Note: the PDK is modified. The flow below ran on IHP SG13G2 with a modified .lib file, in which the cells' delays, pin capacitances and power were randomly rescaled. The results are therefore not those of the original IHP SG13G2. The other PDK files (.lef, .gds, wire RC) are unchanged.

File: config.mk
export PLATFORM = ihp-sg13g2
export DESIGN_NAME = cos_range_reduce_flat
export DESIGN_NICKNAME = d
export VERILOG_FILES = /design/src/rtl/cos_range_reduce_if.sv /design/src/rtl/cos_range_reduce.sv /design/src/flat_wrapper.sv
export SDC_FILE = /design/constraint.sdc
export NUM_CORES = 1
export LEC_CHECK = 0
export BUFFER_PORTS_ARGS = -buffer_cell sg13g2_buf_2
export CORE_ASPECT_RATIO = 1.4
export CORE_MARGIN = 30
export CORE_UTILIZATION = 55
export CTS_BUF_LIST = sg13g2_buf_8
export DETAILED_ROUTE_END_ITERATION = 16
export LIB_FILES = /design/modified/sg13g2_stdcell_typ_1p20V_25C.lib
export MAX_ROUTING_LAYER = Metal4
export PLACE_DENSITY_LB_ADDON = 0.1
export SLEW_MARGIN = 20
export SYNTH_ARGS = -nofsm -noshare
export SYNTH_HDL_FRONTEND = slang
export SYNTH_SLANG_ARGS = --single-unit
File: constraint.sdc
create_clock -name i_clk -period 7.37 [get_ports i_clk]
set_input_delay 1.474 -clock i_clk [delete_from_list [all_inputs] [get_ports i_clk]]
set_output_delay 1.474 -clock i_clk [all_outputs]
set_load 0.01 [all_outputs]
File: src/rtl/cos_range_reduce_if.sv
// Handshake bundle between the angle requester, the range reducer and the cosine core.
// The slave side is the reducer; the master side drives requests and the core responses.
interface cos_range_reduce_if;
  logic        start;
  logic [31:0] angle;
  logic        busy;
  logic        done;
  logic        err;
  logic [31:0] cos_out;
  logic [31:0] xita_o;
  logic        cos_valid;
  logic [31:0] cos_in;

  modport slave (
    input  start, angle, cos_valid, cos_in,
    output busy, done, err, cos_out, xita_o
  );

  modport master (
    output start, angle, cos_valid, cos_in,
    input  busy, done, err, cos_out, xita_o
  );
endinterface

File: src/rtl/cos_range_reduce.sv
// Folds any signed Q16.16 angle into [0, pi/2] for the cosine core, then restores the sign
// of the core's result. The pi/2 point is answered directly so the core never sees it.
//
// state    | meaning
// ---------+-----------------------------------------------------------
// S_IDLE   | waiting for start; |angle| latched on accept
// S_REDUCE | 13 restoring-subtract steps of 2*pi<<k, k = 12..0
// S_FOLD1  | map (pi, 2*pi) onto (0, pi)
// S_FOLD2  | pi/2 short-cut, else drive xita_o and pick result sign
// S_SETTLE | core output not trusted while it reacts to xita_o
// S_WAIT   | take first cos_valid, or give up at terminal count
// S_DONE   | publish result; done/busy/err update on leaving
module cos_range_reduce #(
  parameter logic [31:0] TWO_PI  = 32'h0006_487F,
  parameter logic [31:0] PI      = 32'h0003_243F,
  parameter logic [31:0] PI_HALF = 32'h0001_9220,
  parameter int          SETTLE  = 2,
  parameter int          TIMEOUT = 4096
) (
  input  logic              i_clk,
  input  logic              i_rst,
  cos_range_reduce_if.slave bus
);

  localparam int SW = (SETTLE  > 1) ? $clog2(SETTLE + 1)  : 1;
  localparam int TW = (TIMEOUT > 1) ? $clog2(TIMEOUT + 1) : 1;

  typedef enum logic [2:0] {
    S_IDLE,
    S_REDUCE,
    S_FOLD1,
    S_FOLD2,
    S_SETTLE,
    S_WAIT,
    S_DONE
  } state_t;

  state_t        r_state,   w_state_nxt;
  logic [32:0]   r_a,       w_a_nxt;
  logic [3:0]    r_k,       w_k_nxt;
  logic          r_neg,     w_neg_nxt;
  logic [SW-1:0] r_settle,  w_settle_nxt;
  logic [TW-1:0] r_tmr,     w_tmr_nxt;
  logic [31:0]   r_result,  w_result_nxt;
  logic          r_timeout, w_timeout_nxt;
  logic [31:0]   r_xita,    w_xita_nxt;
  logic          r_busy,    w_busy_nxt;
  logic          r_done,    w_done_nxt;
  logic          r_err,     w_err_nxt;
  logic [31:0]   r_cos_out, w_cos_nxt;

  logic [32:0]   w_abs;
  logic [32:0]   w_sub;

  // Inverting before the increment keeps 0x8000_0000 as +2^31 in 33 bits.
  assign w_abs = bus.angle[31] ? ({1'b0, ~bus.angle} + 33'd1) : {1'b0, bus.angle};
  assign w_sub = {1'b0, TWO_PI} << r_k;

  always_comb begin
    w_state_nxt   = r_state;
    w_a_nxt       = r_a;
    w_k_nxt       = r_k;
    w_neg_nxt     = r_neg;
    w_settle_nxt  = r_settle;
    w_tmr_nxt     = r_tmr;
    w_result_nxt  = r_result;
    w_timeout_nxt = r_timeout;
    w_xita_nxt    = r_xita;
    w_busy_nxt    = r_busy;
    w_done_nxt    = 1'b0;
    w_err_nxt     = r_err;
    w_cos_nxt     = r_cos_out;

    case (r_state)
      S_IDLE: begin
        if (bus.start) begin
          w_a_nxt     = w_abs;
          w_k_nxt     = 4'd12;
          w_err_nxt   = 1'b0;
          w_busy_nxt  = 1'b1;
          w_state_nxt = S_REDUCE;
        end
      end
      S_REDUCE: begin
        if (r_a >= w_sub) w_a_nxt = r_a - w_sub;
        if (r_k == 4'd0) w_state_nxt = S_FOLD1;
        else             w_k_nxt     = r_k - 4'd1;
      end
      S_FOLD1: begin
        if (r_a > {1'b0, PI}) w_a_nxt = {1'b0, TWO_PI} - r_a;
        w_state_nxt = S_FOLD2;
      end
      S_FOLD2: begin
        if (r_a == {1'b0, PI_HALF}) begin
          w_result_nxt  = 32'd0;
          w_timeout_nxt = 1'b0;
          w_state_nxt   = S_DONE;
        end else begin
          if (r_a > {1'b0, PI_HALF}) begin
            w_xita_nxt = PI - r_a[31:0];
            w_neg_nxt  = 1'b1;
          end else begin
            w_xita_nxt = r_a[31:0];
            w_neg_nxt  = 1'b0;
          end
          w_settle_nxt = SW'(SETTLE - 1);
          w_tmr_nxt    = TW'(TIMEOUT - 1);
          w_state_nxt  = S_SETTLE;
        end
      end
      S_SETTLE: begin
        if (r_settle == '0) w_state_nxt  = S_WAIT;
        else                w_settle_nxt = r_settle - SW'(1);
      end
      S_WAIT: begin
        if (bus.cos_valid) begin
          w_result_nxt  = r_neg ? (~bus.cos_in + 32'd1) : bus.cos_in;
          w_timeout_nxt = 1'b0;
          w_state_nxt   = S_DONE;
        end else if (r_tmr == '0) begin
          w_result_nxt  = 32'd0;
          w_timeout_nxt = 1'b1;
          w_state_nxt   = S_DONE;
        end else begin
          w_tmr_nxt = r_tmr - TW'(1);
        end
      end
      S_DONE: begin
        w_done_nxt  = 1'b1;
        w_busy_nxt  = 1'b0;
        w_err_nxt   = r_timeout;
        w_cos_nxt   = r_result;
        w_state_nxt = S_IDLE;
      end
      default: w_state_nxt = S_IDLE;
    endcase
  end

  always_ff @(posedge i_clk) begin
    if (i_rst) begin
      r_state   <= S_IDLE;
      r_a       <= '0;
      r_k       <= '0;
      r_neg     <= 1'b0;
      r_settle  <= '0;
      r_tmr     <= '0;
      r_result  <= '0;
      r_timeout <= 1'b0;
      r_xita    <= '0;
      r_busy    <= 1'b0;
      r_done    <= 1'b0;
      r_err     <= 1'b0;
      r_cos_out <= '0;
    end else begin
      r_state   <= w_state_nxt;
      r_a       <= w_a_nxt;
      r_k       <= w_k_nxt;
      r_neg     <= w_neg_nxt;
      r_settle  <= w_settle_nxt;
      r_tmr     <= w_tmr_nxt;
      r_result  <= w_result_nxt;
      r_timeout <= w_timeout_nxt;
      r_xita    <= w_xita_nxt;
      r_busy    <= w_busy_nxt;
      r_done    <= w_done_nxt;
      r_err     <= w_err_nxt;
      r_cos_out <= w_cos_nxt;
    end
  end

  assign bus.busy    = r_busy;
  assign bus.done    = r_done;
  assign bus.err     = r_err;
  assign bus.cos_out = r_cos_out;
  assign bus.xita_o  = r_xita;

endmodule

File: src/flat_wrapper.sv
// flat-port wrapper written by rule: the top's interface ports become plain ports
module cos_range_reduce_flat 
#(
  parameter logic [31:0] TWO_PI  = 32'h0006_487F,
  parameter logic [31:0] PI      = 32'h0003_243F,
  parameter logic [31:0] PI_HALF = 32'h0001_9220,
  parameter int          SETTLE  = 2,
  parameter int          TIMEOUT = 4096
)
  (i_clk, i_rst, bus_start, bus_angle, bus_cos_valid, bus_cos_in, bus_busy, bus_done, bus_err, bus_cos_out, bus_xita_o);
  cos_range_reduce_if bus_i ();
  input  logic i_clk;
  input  logic i_rst;
  input wire logic [$bits(bus_i.start)-1:0] bus_start;
  input wire logic [$bits(bus_i.angle)-1:0] bus_angle;
  input wire logic [$bits(bus_i.cos_valid)-1:0] bus_cos_valid;
  input wire logic [$bits(bus_i.cos_in)-1:0] bus_cos_in;
  output wire logic [$bits(bus_i.busy)-1:0] bus_busy;
  output wire logic [$bits(bus_i.done)-1:0] bus_done;
  output wire logic [$bits(bus_i.err)-1:0] bus_err;
  output wire logic [$bits(bus_i.cos_out)-1:0] bus_cos_out;
  output wire logic [$bits(bus_i.xita_o)-1:0] bus_xita_o;
  assign bus_i.start = bus_start;
  assign bus_i.angle = bus_angle;
  assign bus_i.cos_valid = bus_cos_valid;
  assign bus_i.cos_in = bus_cos_in;
  assign bus_busy = bus_i.busy;
  assign bus_done = bus_i.done;
  assign bus_err = bus_i.err;
  assign bus_cos_out = bus_i.cos_out;
  assign bus_xita_o = bus_i.xita_o;
  cos_range_reduce #(.TWO_PI(TWO_PI), .PI(PI), .PI_HALF(PI_HALF), .SETTLE(SETTLE), .TIMEOUT(TIMEOUT)) u_core (.i_clk(i_clk), .i_rst(i_rst), .bus(bus_i));
endmodule
File: ihp-sg13g2_excerpts/config.mk
# Excerpt of ihp-sg13g2/config.mk
# A value set with ?= is a default, which the design's own settings replace.
export DONT_USE_CELLS += \
sg13g2_lgcp_1 \
sg13g2_sighold \
sg13g2_slgcp_1 \
sg13g2_dfrbp_2
export IO_PLACER_V ?= Metal2
export IO_PLACER_H ?= Metal3
export CORE_MARGIN ?= 17.5
export PLACE_DENSITY ?= 0.65
export MIN_ROUTING_LAYER    ?= Metal2
export MAX_ROUTING_LAYER    ?= Metal5
File: ihp-sg13g2_excerpts/tech.lef
# Excerpt of ihp-sg13g2/lef/sg13g2_tech.lef
LAYER Metal1
  TYPE ROUTING ;
  DIRECTION HORIZONTAL ;
  PITCH 0.42 ;
  WIDTH 0.16 ;
END Metal1
LAYER Metal2
  TYPE ROUTING ;
  DIRECTION VERTICAL ;
  PITCH 0.48 ;
  WIDTH 0.20 ;
END Metal2
LAYER Metal3
  TYPE ROUTING ;
  DIRECTION HORIZONTAL ;
  PITCH 0.42 ;
  WIDTH 0.20 ;
END Metal3
LAYER Metal4
  TYPE ROUTING ;
  DIRECTION VERTICAL ;
  PITCH 0.48 ;
  WIDTH 0.20 ;
END Metal4
LAYER Metal5
  TYPE ROUTING ;
  DIRECTION HORIZONTAL ;
  PITCH 0.42 ;
  WIDTH 0.20 ;
END Metal5
# Excerpt of ihp-sg13g2/lef/sg13g2_stdcell.lef
SITE CoreSite
  CLASS CORE ;
  SIZE 0.48 BY 3.78 ;
END CoreSite
File: ihp-sg13g2_excerpts/setRC.tcl
# Excerpt of ihp-sg13g2/setRC.tcl
# Resistance in kohm and capacitance in pF, per um of wire. Final timing uses extracted values instead.
set_layer_rc -layer Metal2 -resistance 2.53519E-03 -capacitance 1.69121E-04
set_layer_rc -layer Metal3 -resistance 1.54329E-03 -capacitance 1.82832E-04
set_layer_rc -layer Metal4 -resistance 6.31424E-04 -capacitance 1.66454E-04
set_layer_rc -layer Metal5 -resistance 6.84051E-04 -capacitance 8.57431E-05
set_wire_rc -signal -resistance 2.07259E-03 -capacitance 1.73072E-04
set_wire_rc -clock -resistance 2.48603E-03 -capacitance 1.44812E-04
File: ihp-sg13g2_excerpts/modified/cells.lib
/* Modified .lib (not the original IHP SG13G2 values) */
/* An excerpt, not the whole library; the values are the modified ones that the flow read. It holds,
   for a selection of cell families, the type with the most total area after synthesis (run 1). Some
   cells of the worst setup path after layout (run 1) are included. Some of that path's arcs have
   their delay table, with only the index points near the path's slews and loads. Of an arc's
   conditions, only those that set its delay on the path are kept. The other tables are samples, cut
   to their first index points. Everything else is left out. */
/* /design/modified/sg13g2_stdcell_typ_1p20V_25C.lib (modified) */
library (sg13g2_stdcell_typ_1p20V_25C) {
  delay_model : table_lookup;
  capacitive_load_unit (1,pf);
  leakage_power_unit : "1pW";
  time_unit : "1ns";
  voltage_unit : "1V";
  nom_voltage : 1.2;
  power_lut_template (POWER_7x7ds1) {
    variable_1 : input_transition_time;
    variable_2 : total_output_net_capacitance;
  }
  lu_table_template (TIMING_DELAY_7x7ds1) {
    variable_1 : input_net_transition;
    variable_2 : total_output_net_capacitance;
  }
  power_lut_template (passive_POWER_7x1ds1) {
    variable_1 : input_transition_time;
  }
  cell (sg13g2_a21oi_1) {
    area : 9.072;
    cell_leakage_power : 279.324;
    pin (Y) {
      direction : "output";
      function : "!((A1*A2)+B1)";
    }
    pin (A1) {
      direction : "input";
      capacitance : 0.00313448;
      rise_capacitance : 0.00310536;
      fall_capacitance : 0.0031636;
    }
    pin (A2) {
      direction : "input";
      capacitance : 0.00317147;
      rise_capacitance : 0.00321965;
      fall_capacitance : 0.00312329;
    }
    pin (B1) {
      direction : "input";
      capacitance : 0.00299342;
      rise_capacitance : 0.00306675;
      fall_capacitance : 0.0029201;
    }
  }
  cell (sg13g2_a221oi_1) {
    area : 14.5152;
    pin (Y) {
      direction : "output";
      function : "!((A1*A2)+(B1*B2)+C1)";
      timing () {
        related_pin : "C1";
        timing_sense : negative_unate;
        timing_type : combinational;
        when : "(A1 * !A2 * !B1 * !B2)";
        cell_fall (TIMING_DELAY_7x7ds1) {
          index_1 ("0.0966, 0.174, 0.3294");
          index_2 ("0.001, 0.0234");
          values ( \
            "0.0482283, 0.118257", \
            "0.0612966, 0.151943", \
            "0.0783627, 0.202758" \
          );
        }
      }
    }
    pin (A1) {
      direction : "input";
      capacitance : 0.00308521;
      rise_capacitance : 0.0030589;
      fall_capacitance : 0.00311152;
    }
    pin (A2) {
      direction : "input";
      capacitance : 0.00312257;
      rise_capacitance : 0.00317279;
      fall_capacitance : 0.00307236;
    }
    pin (B1) {
      direction : "input";
      capacitance : 0.00304151;
      rise_capacitance : 0.00303286;
      fall_capacitance : 0.00305016;
    }
    pin (B2) {
      direction : "input";
      capacitance : 0.00314141;
      rise_capacitance : 0.00320866;
      fall_capacitance : 0.00307418;
    }
    pin (C1) {
      direction : "input";
      capacitance : 0.00297014;
      rise_capacitance : 0.0030507;
      fall_capacitance : 0.00288957;
    }
  }
  cell (sg13g2_and2_1) {
    area : 9.072;
    cell_leakage_power : 216.048;
    pin (X) {
      direction : "output";
      function : "(A*B)";
      timing () {
        related_pin : "A";
        timing_sense : positive_unate;
        timing_type : combinational;
        cell_rise (TIMING_DELAY_7x7ds1) {
          index_1 ("0.0186, 0.0966, 0.174");
          index_2 ("0.001, 0.0234, 0.039");
          values ( \
            "0.0828719, 0.168853, 0.223481", \
            "0.123109, 0.210306, 0.26484", \
            "0.149514, 0.237744, 0.29256" \
          );
        }
      }
    }
    pin (A) {
      direction : "input";
      capacitance : 0.00287309;
      rise_capacitance : 0.00287514;
      fall_capacitance : 0.00287104;
    }
    pin (B) {
      direction : "input";
      capacitance : 0.00286582;
      rise_capacitance : 0.00292613;
      fall_capacitance : 0.0028055;
    }
  }
  cell (sg13g2_buf_1) {
    area : 7.2576;
    cell_leakage_power : 282.412;
    pin (X) {
      direction : "output";
      function : "A";
      timing () {
        related_pin : "A";
        timing_sense : positive_unate;
        timing_type : combinational;
        cell_fall (TIMING_DELAY_7x7ds1) {
          index_1 ("0.0966, 0.174");
          index_2 ("0.0234, 0.039, 0.0648");
          values ( \
            "0.126501, 0.157606, 0.208727", \
            "0.145483, 0.176685, 0.227942" \
          );
        }
      }
    }
    pin (A) {
      direction : "input";
      capacitance : 0.00174281;
      rise_capacitance : 0.0017654;
      fall_capacitance : 0.00172022;
    }
  }
  cell (sg13g2_buf_2) {
    area : 9.072;
    pin (X) {
      direction : "output";
      function : "A";
      timing () {
        related_pin : "A";
        timing_sense : positive_unate;
        timing_type : combinational;
        cell_fall (TIMING_DELAY_7x7ds1) {
          index_1 ("0.0186, 0.0966");
          index_2 ("0.001, 0.0468, 0.078");
          values ( \
            "0.0543325, 0.109086, 0.140358", \
            "0.0866225, 0.142533, 0.173881" \
          );
        }
      }
    }
    pin (A) {
      direction : "input";
      capacitance : 0.00201683;
      rise_capacitance : 0.00205051;
      fall_capacitance : 0.00198315;
    }
  }
  cell (sg13g2_dfrbpq_1) {
    area : 48.9888;
    cell_leakage_power : 791.3;
    pin (Q) {
      direction : "output";
      function : "IQ";
      timing () {
        related_pin : "CLK";
        timing_sense : non_unate;
        timing_type : rising_edge;
        cell_rise (TIMING_DELAY_7x7ds1) {
          index_1 ("0.0186, 0.0966, 0.174");
          index_2 ("0.001, 0.0234, 0.039");
          values ( \
            "0.140681, 0.1994, 0.238385", \
            "0.174495, 0.233732, 0.272821", \
            "0.197597, 0.256725, 0.295804" \
          );
        }
      }
    }
    pin (CLK) {
      direction : "input";
      capacitance : 0.00307434;
      rise_capacitance : 0.00329598;
      fall_capacitance : 0.00281577;
      internal_power () {
        rise_power (passive_POWER_7x1ds1) {
          index_1 ("0.0186, 0.0966, 0.174");
          values ( \
            "0.00706995, 0.00682272, 0.00683962" \
          );
        }
      }
    }
    pin (D) {
      direction : "input";
      capacitance : 0.00157578;
      rise_capacitance : 0.00156458;
      fall_capacitance : 0.00158699;
    }
    pin (RESET_B) {
      direction : "input";
      capacitance : 0.00564619;
      rise_capacitance : 0.00565721;
      fall_capacitance : 0.005637;
    }
    ff (IQ,IQN) {
      clear : "RESET_B'";
      clocked_on : "CLK";
      next_state : "D";
    }
  }
  cell (sg13g2_inv_1) {
    area : 5.4432;
    cell_leakage_power : 78.754;
    pin (Y) {
      direction : "output";
      function : "!(A)";
      timing () {
        related_pin : "A";
        timing_sense : negative_unate;
        timing_type : combinational;
        cell_rise (TIMING_DELAY_7x7ds1) {
          index_1 ("0.0186, 0.0966, 0.174");
          index_2 ("0.001, 0.0234");
          values ( \
            "0.0265285, 0.109517", \
            "0.0513851, 0.164319", \
            "0.0638025, 0.207729" \
          );
        }
      }
    }
    pin (A) {
      direction : "input";
      capacitance : 0.0031542;
      rise_capacitance : 0.00321112;
      fall_capacitance : 0.00309728;
    }
  }
  cell (sg13g2_mux2_1) {
    area : 18.144;
    cell_leakage_power : 502.532;
    pin (X) {
      direction : "output";
      function : "(!S*A0)+(S*A1)";
      timing () {
        related_pin : "A0";
        timing_sense : positive_unate;
        timing_type : combinational;
        cell_rise (TIMING_DELAY_7x7ds1) {
          index_1 ("0.0186, 0.0966, 0.174");
          index_2 ("0.001, 0.0234");
          values ( \
            "0.120532, 0.228273", \
            "0.174713, 0.282962", \
            "0.211583, 0.321194" \
          );
        }
      }
    }
    pin (A0) {
      direction : "input";
      capacitance : 0.00222444;
      rise_capacitance : 0.00225841;
      fall_capacitance : 0.00219046;
    }
    pin (A1) {
      direction : "input";
      capacitance : 0.00230769;
      rise_capacitance : 0.00234152;
      fall_capacitance : 0.00227386;
    }
    pin (S) {
      direction : "input";
      capacitance : 0.00404025;
      rise_capacitance : 0.00407727;
      fall_capacitance : 0.00400322;
    }
  }
  cell (sg13g2_nand2_1) {
    area : 7.2576;
    cell_leakage_power : 182.803;
    pin (Y) {
      direction : "output";
      function : "!(A*B)";
      timing () {
        related_pin : "B";
        timing_sense : negative_unate;
        timing_type : combinational;
        cell_rise (TIMING_DELAY_7x7ds1) {
          index_1 ("0.174, 0.3294");
          index_2 ("0.001, 0.0234, 0.039");
          values ( \
            "0.106819, 0.272322, 0.352274", \
            "0.136164, 0.360209, 0.460085" \
          );
        }
      }
      internal_power () {
        related_pin : "B";
        rise_power (POWER_7x7ds1) {
          index_1 ("0.0186, 0.0966, 0.174");
          index_2 ("0.001, 0.0234, 0.039");
          values ( \
            "0.0010358, 0.00111414, 0.00110104", \
            "0.000954796, 0.00104186, 0.00104462", \
            "0.00101657, 0.00100911, 0.00102882" \
          );
        }
      }
    }
    pin (A) {
      direction : "input";
      capacitance : 0.00236646;
      rise_capacitance : 0.00240066;
      fall_capacitance : 0.00233226;
    }
    pin (B) {
      direction : "input";
      capacitance : 0.00244206;
      rise_capacitance : 0.00253874;
      fall_capacitance : 0.00234536;
    }
  }
  cell (sg13g2_nor2_1) {
    area : 7.2576;
    cell_leakage_power : 142.628;
    pin (Y) {
      direction : "output";
      function : "!(A+B)";
    }
    pin (A) {
      direction : "input";
      capacitance : 0.00297987;
      rise_capacitance : 0.00295194;
      fall_capacitance : 0.0030078;
    }
    pin (B) {
      direction : "input";
      capacitance : 0.00286068;
      rise_capacitance : 0.00293291;
      fall_capacitance : 0.00278843;
    }
  }
  cell (sg13g2_nor3_2) {
    area : 16.3296;
    pin (Y) {
      direction : "output";
      function : "!(A+B+C)";
      timing () {
        related_pin : "B";
        timing_sense : negative_unate;
        timing_type : combinational;
        cell_rise (TIMING_DELAY_7x7ds1) {
          index_1 ("0.174, 0.3294, 0.6408");
          index_2 ("0.001, 0.0468, 0.078");
          values ( \
            "0.161936, 0.506493, 0.721859", \
            "0.190035, 0.584495, 0.80513", \
            "0.225362, 0.716159, 0.959306" \
          );
        }
      }
    }
    pin (A) {
      direction : "input";
      capacitance : 0.0056445;
      rise_capacitance : 0.00558003;
      fall_capacitance : 0.00570896;
    }
    pin (B) {
      direction : "input";
      capacitance : 0.00563676;
      rise_capacitance : 0.00563515;
      fall_capacitance : 0.00563837;
    }
    pin (C) {
      direction : "input";
      capacitance : 0.00546041;
      rise_capacitance : 0.00562829;
      fall_capacitance : 0.00529253;
    }
  }
  cell (sg13g2_nor4_1) {
    area : 10.8864;
    pin (Y) {
      direction : "output";
      function : "!(A+B+C+D)";
      timing () {
        related_pin : "A";
        timing_sense : negative_unate;
        timing_type : combinational;
        cell_rise (TIMING_DELAY_7x7ds1) {
          index_1 ("0.0186, 0.0966");
          index_2 ("0.001, 0.0234, 0.039");
          values ( \
            "0.180757, 0.596859, 0.882913", \
            "0.220211, 0.63753, 0.924308" \
          );
        }
      }
    }
    pin (A) {
      direction : "input";
      capacitance : 0.00292701;
      rise_capacitance : 0.00289335;
      fall_capacitance : 0.00296067;
    }
    pin (B) {
      direction : "input";
      capacitance : 0.00294294;
      rise_capacitance : 0.00293399;
      fall_capacitance : 0.00295188;
    }
    pin (C) {
      direction : "input";
      capacitance : 0.00291288;
      rise_capacitance : 0.00292645;
      fall_capacitance : 0.00289931;
    }
    pin (D) {
      direction : "input";
      capacitance : 0.00277594;
      rise_capacitance : 0.00286597;
      fall_capacitance : 0.00268592;
    }
  }
  cell (sg13g2_nor4_2) {
    area : 21.7728;
    pin (Y) {
      direction : "output";
      function : "!(A+B+C+D)";
      timing () {
        related_pin : "A";
        timing_sense : negative_unate;
        timing_type : combinational;
        cell_rise (TIMING_DELAY_7x7ds1) {
          index_1 ("0.0186, 0.0966");
          index_2 ("0.001, 0.0468");
          values ( \
            "0.173478, 0.602338", \
            "0.21319, 0.642907" \
          );
        }
      }
    }
    pin (A) {
      direction : "input";
      capacitance : 0.0056437;
      rise_capacitance : 0.0055785;
      fall_capacitance : 0.00570889;
    }
    pin (B) {
      direction : "input";
      capacitance : 0.00560282;
      rise_capacitance : 0.00558581;
      fall_capacitance : 0.00561981;
    }
    pin (C) {
      direction : "input";
      capacitance : 0.00555862;
      rise_capacitance : 0.00558615;
      fall_capacitance : 0.00553109;
    }
    pin (D) {
      direction : "input";
      capacitance : 0.00542329;
      rise_capacitance : 0.00560431;
      fall_capacitance : 0.00524227;
    }
  }
  cell (sg13g2_o21ai_1) {
    area : 9.072;
    cell_leakage_power : 239.35;
    pin (Y) {
      direction : "output";
      function : "!((A1+A2)*B1)";
      timing () {
        related_pin : "A1";
        timing_sense : negative_unate;
        timing_type : combinational;
        cell_rise (TIMING_DELAY_7x7ds1) {
          index_1 ("0.0186, 0.0966");
          index_2 ("0.001, 0.0234, 0.039");
          values ( \
            "0.0962518, 0.322023, 0.476617", \
            "0.137302, 0.368686, 0.523688" \
          );
        }
      }
      internal_power () {
        related_pin : "B1";
        rise_power (POWER_7x7ds1) {
          index_1 ("0.0186, 0.0966, 0.174");
          index_2 ("0.001, 0.0234");
          values ( \
            "0.00146722, 0.00191215", \
            "0.00133435, 0.00170767", \
            "0.00146281, 0.00158234" \
          );
        }
      }
    }
    pin (A1) {
      direction : "input";
      capacitance : 0.00300068;
      rise_capacitance : 0.00308312;
      fall_capacitance : 0.00291824;
    }
    pin (A2) {
      direction : "input";
      capacitance : 0.00297313;
      rise_capacitance : 0.00313951;
      fall_capacitance : 0.00280676;
    }
    pin (B1) {
      direction : "input";
      capacitance : 0.00285657;
      rise_capacitance : 0.00293666;
      fall_capacitance : 0.00277648;
    }
  }
  cell (sg13g2_or2_1) {
    area : 9.072;
    cell_leakage_power : 139.023;
    pin (X) {
      direction : "output";
      function : "(A+B)";
      timing () {
        related_pin : "A";
        timing_sense : positive_unate;
        timing_type : combinational;
        cell_rise (TIMING_DELAY_7x7ds1) {
          index_1 ("0.0186, 0.0966, 0.174");
          index_2 ("0.001, 0.0234");
          values ( \
            "0.0687674, 0.149256", \
            "0.114107, 0.195234", \
            "0.143346, 0.225534" \
          );
        }
      }
    }
    pin (A) {
      direction : "input";
      capacitance : 0.0021725;
      rise_capacitance : 0.00216418;
      fall_capacitance : 0.00218081;
    }
    pin (B) {
      direction : "input";
      capacitance : 0.00202147;
      rise_capacitance : 0.00206708;
      fall_capacitance : 0.00197584;
    }
  }
  cell (sg13g2_tiehi) {
    area : 7.2576;
    cell_leakage_power : 72.5826;
    pin (L_HI) {
      direction : "output";
      function : "1";
    }
  }
  cell (sg13g2_xnor2_1) {
    area : 14.5152;
    cell_leakage_power : 299.941;
    pin (Y) {
      direction : "output";
      function : "!(A^B)";
      timing () {
        related_pin : "A";
        timing_sense : non_unate;
        timing_type : combinational;
        cell_rise (TIMING_DELAY_7x7ds1) {
          index_1 ("0.0186, 0.0966, 0.174");
          index_2 ("0.001, 0.0234");
          values ( \
            "0.0636434, 0.218106", \
            "0.0958672, 0.255742", \
            "0.115885, 0.288249" \
          );
        }
      }
    }
    pin (A) {
      direction : "input";
      capacitance : 0.00511583;
      rise_capacitance : 0.00514603;
      fall_capacitance : 0.00508563;
    }
    pin (B) {
      direction : "input";
      capacitance : 0.00463036;
      rise_capacitance : 0.00464975;
      fall_capacitance : 0.00461098;
    }
  }
}
# results with the modified .lib
; Word-level counts from Yosys, hierarchy flattened
; Index checks and enable logic that the tools add are counted.
[totals]
in_bits = 68
word_cells = 102
ff_bits = 156
out_inout_bits = 67
[classes]
n_shift = 1
mux = 38
reduce_logical = 17
n_eq_ne = 19
add_sub_neg = 8
bitwise_logic = 3
magnitude_cmp = 3
[ops]
columns = cell, count
row1 = 32-bit 2-to-1 mux, 5
row2 = 33-bit 2-to-1 mux, 4
row3 = 33-bit one-hot mux with 3 select lines, 1
row4 = 32-bit inverter, 2
row5 = 32-bit one-hot mux with 2 select lines, 1
row6 = 13-bit 2-to-1 mux, 3
row7 = "32-bit by 1-bit adder with 33-bit output, second input constant", 1
row8 = "33-bit by 17-bit equality test with 1-bit output, second input constant", 1
row9 = 33-bit >= comparator, 1
row10 = "33-bit by 17-bit greater-than comparator with 1-bit output, second input constant", 1
row11 = "33-bit by 18-bit greater-than comparator with 1-bit output, second input constant", 1
row12 = "19-bit by 4-bit << shifter with 33-bit output, first input constant", 1
row13 = "19-bit by 33-bit subtractor with 33-bit output, first input constant", 1
row14 = 33-bit subtractor, 1
row15 = "32-bit by 1-bit adder with 32-bit output, second input constant", 1
row16 = "18-bit by 32-bit subtractor with 32-bit output, first input constant", 1
row17 = 13-bit one-hot mux with 2 select lines, 1
row18 = 3-bit one-hot mux with 6 select lines, 1
row19 = 3-bit 2-to-1 mux, 5
row20 = 13-bit logical NOT, 1
row21 = "13-bit by 1-bit subtractor with 13-bit output, second input constant", 1
row22 = "2-bit inequality test, second input constant", 6
row23 = 4-bit AND reduction, 3
row24 = "2-bit by 1-bit inequality test with 1-bit output, second input constant", 5
row25 = other kinds (20), 40

; Depth between registers and ports, before layout
; Gate-level depths: netlist (run 1).
[logic_depth]
depth_word = 5
ltp_mapped = 23
ltp_nobuf = 14

; Least setup slack after synthesis (run 1)
; OpenSTA, ideal clock, no wires.
[synth_timing]
path_kind = input port to flip-flop
start = input port bus_cos_in[0]
end = register u_core.r_result[31]
slack_ns = 2.833
setup_time_ns = 0.119
arrival_ns = 4.419
stages = 20
path_buffers = 6
required_ns = 7.251
path_cell_list = buf_4 -> nor4_2 -> nand4_1 -> nor4_2 -> nand3b_1 -> buf_2 -> or4_1 -> buf_2 -> or3_1 -> buf_4 -> or4_1 -> buf_2 -> or3_1 -> or2_1 -> or2_1 -> buf_2 -> or4_1 -> o21ai_1 -> xor2_1 -> o21ai_1
[synth_between]
elab_chain_cells = 5
[synth_lines]
columns = item, line_no
row1 = start: declaration, flat_wrapper.sv:17  ; input wire logic [$bits(bus_i.cos_in)-1:0] bus_cos_in;
row2 = 32-bit inverter, cos_range_reduce.sv:117  ; w_result_nxt = r_neg ? (~bus.cos_in + 32'd1) : bus.cos_in;
row3 = 32-bit by 1-bit adder with 32-bit output, cos_range_reduce.sv:117
row4 = 32-bit 2-to-1 mux, cos_range_reduce.sv:117
row5 = 32-bit 2-to-1 mux, cos_range_reduce.sv:116  ; if (bus.cos_valid) begin
row6 = 32-bit one-hot mux with 2 select lines, cos_range_reduce.sv:74  ; case (r_state)
row7 = end signal: assignment, cos_range_reduce.sv:161  ; r_result <= w_result_nxt;
row8 = end: declaration, cos_range_reduce.sv:44  ; logic [31:0] r_result, w_result_nxt;
; Every way passes these cells.
; A chain may end at the register's enable or synchronous reset.

; Worst setup path in the final report (run 1)
[layout_timing]
start = input port bus_angle[1]
end = register u_core.r_a[28]
[layout_between]
elab_chain_cells = 5
[layout_lines]
columns = item, line_no
row1 = start: declaration, flat_wrapper.sv:15  ; input wire logic [$bits(bus_i.angle)-1:0] bus_angle;
row2 = 32-bit inverter, cos_range_reduce.sv:56  ; assign w_abs = bus.angle[31] ? ({1'b0, ~bus.angle} + 33'd1) : {1'b0, bus.angle};
row3 = 32-bit by 1-bit adder with 33-bit output, cos_range_reduce.sv:56
row4 = 33-bit 2-to-1 mux, cos_range_reduce.sv:56
row5 = 33-bit 2-to-1 mux, cos_range_reduce.sv:76  ; if (bus.start) begin
row6 = 33-bit one-hot mux with 3 select lines, cos_range_reduce.sv:74
row7 = end signal: assignment, cos_range_reduce.sv:156  ; r_a <= w_a_nxt;
row8 = end: declaration, cos_range_reduce.sv:39  ; logic [32:0] r_a, w_a_nxt;
; Every way passes these cells. The select of a mux whose other input is x is not followed.

; The excerpt's cells in the synthesized netlist (run 1)
[synth_cells_by_type]
columns = cell_type, count, total_area_um2
row1 = dfrbpq_1, 156, 7642.3
row2 = nand2_1, 246, 1785.4
row3 = o21ai_1, 191, 1732.8
row4 = a21oi_1, 179, 1623.9
row5 = nor2_1, 202, 1466.0
row6 = buf_1, 193, 1400.7
row7 = xnor2_1, 95, 1378.9
row8 = a221oi_1, 48, 696.7
row9 = buf_2, 38, 344.7
row10 = and2_1, 32, 290.3
row11 = or2_1, 31, 281.2
row12 = inv_1, 51, 277.6
row13 = mux2_1, 12, 217.7
row14 = nor4_1, 13, 141.5
row15 = nor4_2, 5, 108.9
row16 = nor3_2, 3, 49.0
row17 = tiehi, 1, 7.3
row18 = types not in the excerpt (14), 341, 3671.6
row19 = total, 1837, 23116.5

; Cell delays on the worst setup path of the routed design (run 1)
; With extracted wires. A load is pins plus wire; the timer also models wire resistance, so a delay can differ from the table's value at that load.
[layout_launch]
path_kind = input port to flip-flop
input_arrival_ns = 1.4740
[layout_arcs]
columns = cell_type, arc, edge_in_out, input_wire_delay_ns, input_transition_ns, fanout, load_cap_pF, arc_delay_ns
row1 = buf_2, A->X, fall->fall, 0.0003, 0.0006, 3, 0.0299, 0.0808
row2 = nor4_2, A->Y, fall->rise, 0.0008, 0.0509, 3, 0.0108, 0.2813
row3 = nand4_1, C->Y, rise->fall, 0.0001, 0.2302, 3, 0.0251, 0.5570
row4 = nor4_2, D->Y, fall->rise, 0.0009, 0.4958, 4, 0.0153, 0.4055
row5 = nand3_1, A->Y, rise->fall, 0.0001, 0.3817, 1, 0.0024, 0.2059
row6 = buf_1, A->X, fall->fall, 0.0000, 0.1638, 4, 0.0376, 0.1703
row7 = nor4_2, D->Y, fall->rise, 0.0021, 0.1095, 4, 0.0166, 0.2888
row8 = nand3b_1, B->Y, rise->fall, 0.0001, 0.3086, 6, 0.0247, 0.5053
row9 = nor3_2, B->Y, fall->rise, 0.0002, 0.4025, 2, 0.0095, 0.2759
row10 = a22oi_1, A2->Y, rise->fall, 0.0000, 0.2186, 1, 0.0041, 0.1191
row11 = nor2_1, B->Y, fall->rise, 0.0000, 0.0805, 1, 0.0042, 0.1149
row12 = a221oi_1, C1->Y, rise->fall, 0.0000, 0.1981, 3, 0.0112, 0.1076
row13 = nand2_1, B->Y, fall->rise, 0.0001, 0.1972, 1, 0.0055, 0.1459
row14 = nor2_1, B->Y, rise->fall, 0.0001, 0.1072, 2, 0.0079, 0.1080
row15 = a21o_1, A2->X, fall->fall, 0.0001, 0.0844, 1, 0.0036, 0.1292
row16 = nor4_1, A->Y, fall->rise, 0.0000, 0.0285, 1, 0.0027, 0.2178
[layout_capture]
arrival_ns = 5.1921
required_ns = 7.4704
slack_ns = 2.2782

# results with the modified .lib
==> flow_summary.yaml, run 1 <==
outcome:
  status: "complete, but fails checks"
  violations: "fanout limit"
pwr:
  p_switching_w: 0.00131
  power_frac_clock_pct: 23.6
  vdd_ir_drop_max_v: 0.00195
  p_comb_share_pct: 46.7
  switching_share_pct: 43.6
  internal-power_w: 0.00170
  leakagePower_nw: 1600
  power_frac_seq_pct: 29.8
  power_w: 0.00301
  powerDensity_nw_per_um2: 116
sta:
  finClkSkew_ps: 6.77
  tns_ps: 0
  finalHoldViolations: 0
  max_freq_ghz: 0.196
  slew_headroom_pct: 60.1
  min_period_over_period_pct: 69.1
  drv_fanout: 1
  rsz0062_at_grt: "no"
  setup_violations: 0
  worst_pin_slew_ps: 1000
  finalMaxSlewViolations: 0
  post-route-min-period_ps: 5090
layout:
  final_cells: 2106
  drive_gt1_share_pct: 9.07
  antenna_cells: 0
  fin_nets: 2172
  syn_to_final_growth_pct: 12.4
critical_path:
  r2r_slack_ps: 2630
  path_class: "in2reg"
  crit_chain: "buf_2 -> nor4_2 -> nand4_1 -> nor4_2 -> nand3_1 -> buf_1 -> nor4_2 -> nand3b_1 -> nor3_2 -> a22oi_1 -> nor2_1 -> a221oi_1 -> nand2_1 -> nor2_1 -> a21o_1 -> nor4_1"
  crit_arrival_ps: 5190
  max_stage_delay_ps: 560
  worst-path-stages: 16
  crit_path_end_kind: "register"
  cpMostUsedCell: "nor4_2"
  crit_family: "simple AND/OR/NAND/NOR gates"
  path_buf_inv: 2
  crit_path_top_delay_cell: "nand4_1"
  start_kind: "input port"
  path_max_fanout: 6
  crit_required_ps: 7470
  r2r-start: "u_core.r_k[1]"
  reg2reg_to: "u_core.r_a[28]"
  rr_worst_depth: 20
clocking:
  clock-sinks: 156
  numCtsBuffers: 49
  cts_tree: "built"
  postCtsSetupRepairBufs: 0
  cts_max_level: 5
  clk_latency_ps: 250
  clockRootBuffer: "buf_8"
  cts_max_path_buffers: 3
  hold_buffers: 0
  cts.reportedPaths.clkPinSlew_ps: 30
  cts_resized: 0
floorplan:
  io_pins: 135
  core_region_area_um2: 41800
  rows: 64
  taps: 0
  fp.dieW_um: 233
  initial_core_util_pct: 55.3
  die_area_um2: 70600
  die_h_um: 303
job:
  drv_cap: 0
grt:
  grt_start_max_net_pins: 17
  antenna_found_initial: 0
  grt_usage_pct: 15.1
  grt_pass1_vias: 13100
  grt-ovfl-total: 0
  grt_pass1_wl_um: 90100
hold_path:
  worstHoldStart: "u_core.r_settle[0]"
  holdCritPathClass: "reg2reg"
  hold_depth: 1
  hold_path_end: "u_core.r_settle[0]"
synthesis:
  synth_seq_cells: 156
  synth_area_leader_cell: "dfrbpq_1"
  synth.top_cell.area_share_pct: 33.1
  synth_flop_cell: "dfrbpq_1"
  synth_area_um2: 23100
  synth_area_leaders: "dfrbpq_1 (33%), nand2_1 (7.7%), o21ai_1 (7.5%)"
  ys_seq_area_share_pct: 33.1
  synth_cells: 1837
  netlist_top_cells_count: "nand2_1 (246), nor2_1 (202), buf_1 (193)"
  yosys_warnings: 1
  avgSynthCellArea_um2: 12.6
  ys_types: 31
  post-synth-top-count-cell: "nand2_1"
route:
  viasPerCell: 6.49
  drc: 0
  drt_iter0_drc: 1188
  drt-metal2-wl_um: 30200
  drtPass1Iterations: 5
  wl_metal4_um: 5720
  vias: 13700
  wl_metal3_um: 23400
  avgRoutedWirePerCell_um: 28.2
  drtAntennaViolNets: 0
  wirelength_um: 59300
placed_design:
  globalplace.congestion: 0.655
  detailed_place_hpwl_um: 48900
  dp_cells: 2053
  port_buffers: 134
[power groups by stage]
stage                     Sequential [W]  Combinational, W  Clock [W]
after CTS                       0.000893           0.00137   0.000711
after global placement          0.000897           0.00135          0
after detailed placement        0.000898           0.00136          0
after global routing            0.000905           0.00155   0.000748
after floorplan                 0.000838           0.00104          0
final                           0.000895           0.00140   0.000709
[sequential cells by signal, indices dropped and copies added (netlist names), 2 cells and up]
| register | count |
|---|---|
| u_core.bus.cos_out | 32 |
| u_core.r_result | 32 |
| u_core.r_state | 3 |
| u_core.r_a | 33 |
| u_core.r_settle | 2 |
| u_core.r_k | 4 |
| u_core.bus.xita_o | 32 |
| u_core.r_tmr | 13 |
[area by class of cell]
type                       count  area [um^2]
inverter                      51          278
timing repair buffer         298         2410
clock buffer                  49         1160
sequential                   156         7640
fill                        2368        15800
clock inverter                 4         21.8
multi-input combinational   1392        13400
tie                          156         1130
[placed cells by master (no fill, tap or decap), types with 32 or more instances in the layout]
cell	n
buf_2	134
buf_1	164
inv_1	55
nor3_1	62
nand2b_1	36
dfrbpq_1	156
and2_1	32
nand2_1	246
a221oi_1	48
nor2_1	202
buf_8	49
nand3_1	35
o21ai_1	191
a21oi_1	179
a22oi_1	68
tiehi	156
xnor2_1	95
[metal layers]
layer	track usage (%)	up-vias	part of all wire [%]
Metal5	-	-	0
Metal4	1.57	0	9.6
Metal3	15.2	684	39
Metal2	28.5	6275	51
Metal1	-	6699	-
[through the flow]
step                      setup slack, ps  instance area [um^2]  utilization [%]  hold slack, ps
after floorplan                      2830                 24200                -             268
after global placement               2170                 24800             59.4             271
after detailed placement             2080                 24800             59.4             280
after CTS                            2350                 26000             62.2             286
after global routing                 1970                 26000             62.2             304
final                                2280                 26000             62.2             286
[how the worst max path moves through the flow]
stage                  start  slack [ps]                   to
2_1_floorplan  bus_cos_in[0]        2830  u_core.r_result[31]
5_1_grt         bus_angle[1]        1970       u_core.r_a[28]
4_1_cts         bus_angle[1]        2350       u_core.r_a[28]
3_5_place_dp    bus_angle[1]        2080       u_core.r_a[28]
6_report        bus_angle[1]        2280       u_core.r_a[28]
3_3_place_gp    bus_angle[1]        2170       u_core.r_a[28]
[kinds of logic after synthesis]
kind of cell / share of synthesized area, %
buf+inv: 9.13
mux: 0.942
flops: 33.1
compound gates: 21.9
simple gates: 27.0
xor+xnor: 7.91
other cells: 0.0314
[worst reg2reg max path, stage delays in order, from the launching register on]
cell and delay (ps):
dfrbpq_1 200, buf_1 120, buf_1 120, buf_1 140, o21ai_1 310, a22oi_1 190, nand4_1 160, a22oi_1 210
o21ai_1 260, a21oi_1 260, o21ai_1 280, a221oi_1 250, o21ai_1 190, nand2_1 370, o21ai_1 510, buf_1 210
buf_1 170, buf_1 170, nor4_1 130, a21o_1 120, nor4_1 220
No activity file was read; power rests on OpenSTA's default activity.
==> run 2: changes to the inputs <==
Settings changed: ABC_AREA set to 1.
Clock period 7.37 ns to 4.8 ns, I/O delays scaled along.
# results with the modified .lib
==> flow_summary.yaml, run 2 <==
route:
  drc: 0
  drt_iter0_drc: 801
  wirelength_um: 47000
  viasPerCell: 5.66
  drtAntennaViolNets: 0
  vias: 11500
  drtPass1Iterations: 5
  avgRoutedWirePerCell_um: 23.2
sta:
  post-route-min-period_ps: 4830
  finalHoldViolations: 0
  setup_violations: 2
  tns_ps: -38.1
  finClkSkew_ps: 7.34
  worst_pin_slew_ps: 779
  rsz0062_at_grt: "yes"
  setup_ws_ps: -27.6
  drv_fanout: 1
  slew_headroom_pct: 68.9
  min_period_over_period_pct: 101
  max_freq_ghz: 0.207
  finalMaxSlewViolations: 0
critical_path:
  path_class: "in2reg"
  crit_start: "bus_angle[0]"
  crit_path_top_delay_cell: "nor2b_2"
  crit_required_ps: 4930
  r2r_slack_ps: 370
  start_kind: "input port"
  crit_arrival_ps: 4960
  endpoint: "u_core.r_a[28]"
  crit_path_end_kind: "register"
  max_stage_delay_ps: 280
  r2r-start: "u_core.r_k[2]"
  reg2reg_to: "u_core.r_a[8]"
  cpMostUsedCell: "nand2_2"
  path_max_fanout: 3
  rr_worst_depth: 36
layout:
  n_fill_cell: 2045
  antenna_cells: 0
  top_register: "u_core.r_a"
  final_cell_mix: "a21oi_1 (267), nor2_1 (265), inv_1 (251)"
  final_cells: 2027
  largest_reg_flops: 33
  syn_to_final_growth_pct: 17.3
  final_util_pct: 65.5
  fin_nets: 2093
  drive_gt1_share_pct: 16.1
  final_common_cell: "a21oi_1"
floorplan:
  die_area_um2: 64900
  initial_core_util_pct: 55.9
  io_pins: 135
  taps: 0
  rows: 60
  die_h_um: 290
  core_region_area_um2: 37100
  fp.dieW_um: 224
pwr:
  p_comb_share_pct: 45.9
  leakagePower_nw: 1360
  power_w: 0.00460
  vdd_ir_drop_max_v: 0.0129
  powerDensity_nw_per_um2: 189
  p_switching_w: 0.00204
  switching_share_pct: 44.4
  internal-power_w: 0.00256
  power_frac_clock_pct: 23.7
  power_frac_seq_pct: 30.4
job:
  drv_cap: 0
placed_design:
  place_ws_ps: -170
  globalplace.congestion: 0.659
  port_buffers: 134
  dp_cells: 1947
  detailed_place_hpwl_um: 38000
synthesis:
  ys_seq_area_share_pct: 36.9
  synth_seq_cells: 156
  netlist_top_cells_count: "nor2_1 (272), a21oi_1 (269), inv_1 (248)"
  synth_area_leaders: "dfrbpq_1 (37%), a21oi_1 (12%), nor2_1 (9.5%)"
  synth_flop_cell: "dfrbpq_1"
  avgSynthCellArea_um2: 12.7
  yosys_warnings: 1
  synth_area_um2: 20700
  post-synth-top-count-cell: "nor2_1"
  synth.top_cell.area_share_pct: 36.9
  synth_area_leader_cell: "dfrbpq_1"
  ys_types: 37
  synth_cells: 1632
clocking:
  cts_max_path_buffers: 3
  cts.reportedPaths.clkPinSlew_ps: 20
  hold_buffers: 0
  numCtsBuffers: 49
  clk_latency_ps: 250
  cts_tree: "built"
  cts_max_level: 5
  clock-sinks: 156
  clockRootBuffer: "buf_8"
grt:
  grt_pass1_vias: 11000
  grt_start_max_net_pins: 17
  grt_pass1_wl_um: 72100
  grt_usage_pct: 12.9
  antenna_found_initial: 0
  grt-ovfl-total: 0
outcome:
  status: "complete, but fails checks"
  violations: "fanout limit, setup timing"
hold_path:
  holdCritPathClass: "reg2reg"
==> run 2: cell count changes in the layout (fill, tap and decap cells not counted), sizes merged, moves of 47 or more <==
cell   change
inv      +207
a22oi     -47
a21oi    +143
nor2      +82
xnor2     -59
o21ai    -143
nand2     -80
==> run 2: power groups by stage <==
stage	sequential (W)	combinational [W]	clock (W)
after detailed placement	0.00141	0.00205	0
after global routing	0.00142	0.00235	0.00116
final	0.00140	0.00211	0.00109
after floorplan	0.00133	0.00171	0
after global placement	0.00140	0.00201	0
after CTS	0.00140	0.00206	0.00111
==> run 2: cell families after synthesis <==
kind of cell | share of synthesized area (%)
XOR/XNOR | 3.71
AO/OA/AOI/OAI | 21.4
AND/OR/NAND/NOR | 25.5
multiplexers | 0.0875
flip-flops | 36.9
buffers and inverters | 12.5
other | 0.0350
==> run 2: final cells by class <==
| class | count | area, um^2 | area share (%) |
|---|---|---|---|
| Sequential cell | 156 | 7640 | 31.4 |
| Clock inverter | 4 | 21.8 | 0.0895 |
| Inverter | 258 | 1440 | 5.91 |
| Tie cell | 156 | 1130 | 4.65 |
| Timing Repair Buffer | 284 | 2370 | 9.73 |
| Multi-Input combinational cell | 1120 | 10600 | 43.4 |
| Clock buffer | 49 | 1160 | 4.75 |
==> run 2: what timing repair did <==
item                       CTS  global route
setup endpoints to repair    0            30
setup buffers                0            27
gates resized for setup      0            20
==> run 2: routing by layer <==
| metal | up-vias | routed length (um) | GRT usage, % |
|---|---|---|---|
| Metal2 | 5043 | 24900 | 24.2 |
| Metal3 | 416 | 18700 | 13.2 |
| Metal4 | 0 | 3440 | 1.03 |
| Metal5 | - | 0 | - |
| Metal1 | 6021 | - | - |
==> run 2: per-stage QoR <==
stage	hold WS [ps]	area (um^2)
2_1_floorplan	279	21900
3_3_place_gp	280	22800
3_5_place_dp	285	22800
4_1_cts	292	24000
5_1_grt	308	24300
6_report	290	24300
==> run 2: worst max-delay path, delay by kind of cell <==
family / cells / cell delay [ps]
AOI/OAI and AO/OA: 4 / 330
buffers and inverters: 7 / 460
and+or+nand+nor: 21 / 3190
==> run 2: worst min path at each step <==
stage	from	to	slack, ps	cells past startpoint
after CTS	u_core.bus.xita_o[14]	u_core.bus.xita_o[14]	290	2
final	u_core.bus.xita_o[14]	u_core.bus.xita_o[14]	290	2
after detailed placement	u_core.bus.xita_o[14]	u_core.bus.xita_o[14]	290	2
after global routing	u_core.bus.xita_o[16]	u_core.bus.xita_o[16]	310	2
after global placement	u_core.bus.xita_o[14]	u_core.bus.xita_o[14]	280	2
after floorplan	u_core.r_settle[1]	u_core.r_settle[1]	280	2
==> run 3: changes to the inputs <==
Settings changed: CORE_MARGIN 30 to unset.
# results with the modified .lib
==> flow_summary.yaml, run 3 (same netlist as run 2, synthesis figures left out) <==
sta:
  finClkSkew_ps: 8.61
  post-route-min-period_ps: 4770
  finalMaxSlewViolations: 0
  rsz0062_at_grt: "yes"
  max_freq_ghz: 0.210
  setup_violations: 0
  worst_pin_slew_ps: 697
  tns_ps: 0
  finalHoldViolations: 0
  slew_headroom_pct: 72.2
  min_period_over_period_pct: 99.3
  fin_hold_ws_ps: 290
  drv_fanout: 1
critical_path:
  crit_required_ps: 4940
  r2r_slack_ps: 330
  endpoint: "u_core.r_a[30]"
  max_stage_delay_ps: 270
  crit_path_end_kind: "register"
  crit_path_top_delay_cell: "nor2b_2"
  rr_worst_depth: 39
  path_class: "in2reg"
  cpMostUsedCell: "nand2_2"
  crit_start: "bus_angle[1]"
  path_max_fanout: 3
  r2r-start: "u_core.r_k[1]"
  reg2reg_to: "u_core.r_a[2]"
  crit_arrival_ps: 4900
  start_kind: "input port"
clocking:
  clock-sinks: 156
  clk_latency_ps: 250
  cts_max_level: 5
  numCtsBuffers: 49
  cts_max_path_buffers: 3
  cts_tree: "built"
  clockRootBuffer: "buf_8"
  cts.reportedPaths.clkPinSlew_ps: 30
layout:
  final_common_cell: "nor2_1"
  largest_reg_flops: 33
  antenna_cells: 0
  syn_to_final_growth_pct: 18.1
  drive_gt1_share_pct: 15.7
  final_cell_mix: "nor2_1 (268), a21oi_1 (266), inv_1 (250)"
  top_register: "u_core.r_a"
  fin_nets: 2117
  n_fill_cell: 2039
route:
  drtAntennaViolNets: 0
  drtPass1Iterations: 5
  avgRoutedWirePerCell_um: 22.3
  viasPerCell: 5.69
  vias: 11700
  drt_iter0_drc: 765
  wirelength_um: 45700
  drc: 0
pwr:
  vdd_ir_drop_max_v: 0.00278
  leakagePower_nw: 1340
  powerDensity_nw_per_um2: 187
placed_design:
  detailed_place_hpwl_um: 35800
  globalplace.congestion: 0.676
  port_buffers: 134
outcome:
  status: "complete, but fails checks"
  violations: "fanout limit"
floorplan:
  core_region_area_um2: 37100
  initial_core_util_pct: 55.9
  io_pins: 135
  die_area_um2: 52700
  die_h_um: 265
  rows: 60
  taps: 0
  fp.dieW_um: 199
grt:
  antenna_found_initial: 0
  grt_pass1_wl_um: 70500
  grt_usage_pct: 15.6
  grt-ovfl-total: 0
  grt_pass1_vias: 11000
  grt_start_max_net_pins: 17
job:
  drv_cap: 0
hold_path:
  hold_depth: 2
  worstHoldStart: "u_core.bus.xita_o[14]"
  holdCritPathClass: "reg2reg"
run 3: cell types whose count changed in the layout (fill, tap and decap cells not counted):
cell,delta
inv_2,+1
nor2_1,+3
buf_1,+26
buf_2,-2
nor2b_1,+1
a21oi_1,-1
a21oi_2,+1
nor2_2,-3
nor2b_2,-1
inv_1,-1
run 3: critical path, delay by kind of cell:
| kind | cells | cell delay [ps] |
|---|---|---|
| compound gates | 5 | 410 |
| buf+inv | 8 | 550 |
| simple gates | 20 | 2970 |
run 3: power by group:
group | internal [W] | switching [W] | total (W)
clock network | 0.000690 | 0.000406 | 0.00110
registers | 0.00128 | 0.000122 | 0.00140
logic | 0.000578 | 0.00151 | 0.00209
total | 0.00255 | 0.00204 | 0.00459
run 3: layout make-up:
type	count	area [um^2]	area share, %
multi-input combinational	1120	10600	43.1
sequential	156	7640	31.2
timing repair buffer	308	2540	10.4
inverter	258	1440	5.88
clock buffer	49	1160	4.72
tie	156	1130	4.62
clock inverter	4	21.8	0.0889
run 3: through the flow:
step	total power, W	setup WS (ps)	utilization (%)	area, um^2	instances
floorplan	0.00304	253	-	21900	1787
global placement	0.00340	-65.4	61.4	22800	1942
detailed placement	0.00344	-162	61.4	22800	1942
CTS	0.00455	107	64.6	24000	1995
global route	0.00494	-318	66.0	24500	2051
finish	0.00459	32.9	66.0	24500	2051
run 3: repair_timing:
| action | CTS | global route |
|---|---|---|
| setup endpoints to repair | 0 | 38 |
| resized for setup | 0 | 19 |
| setup buffers | 0 | 64 |
| hold buffers | 0 | 0 |
run 3: worst min path at each step:
stage / end / slack (ps)
detailed placement: u_core.bus.xita_o[14] / 280
finish: u_core.bus.xita_o[14] / 290
global route: u_core.bus.xita_o[19] / 310
floorplan: u_core.r_settle[1] / 280
CTS: u_core.bus.xita_o[14] / 290
global placement: u_core.bus.xita_o[14] / 290
run 3: metal layers:
layer	routed length, um	part of all wire [%]	GRT usage, %
Metal4	3300	7.2	0.885
Metal2	24800	54	30.1
Metal5	0	0	-
Metal3	17600	39	15.8
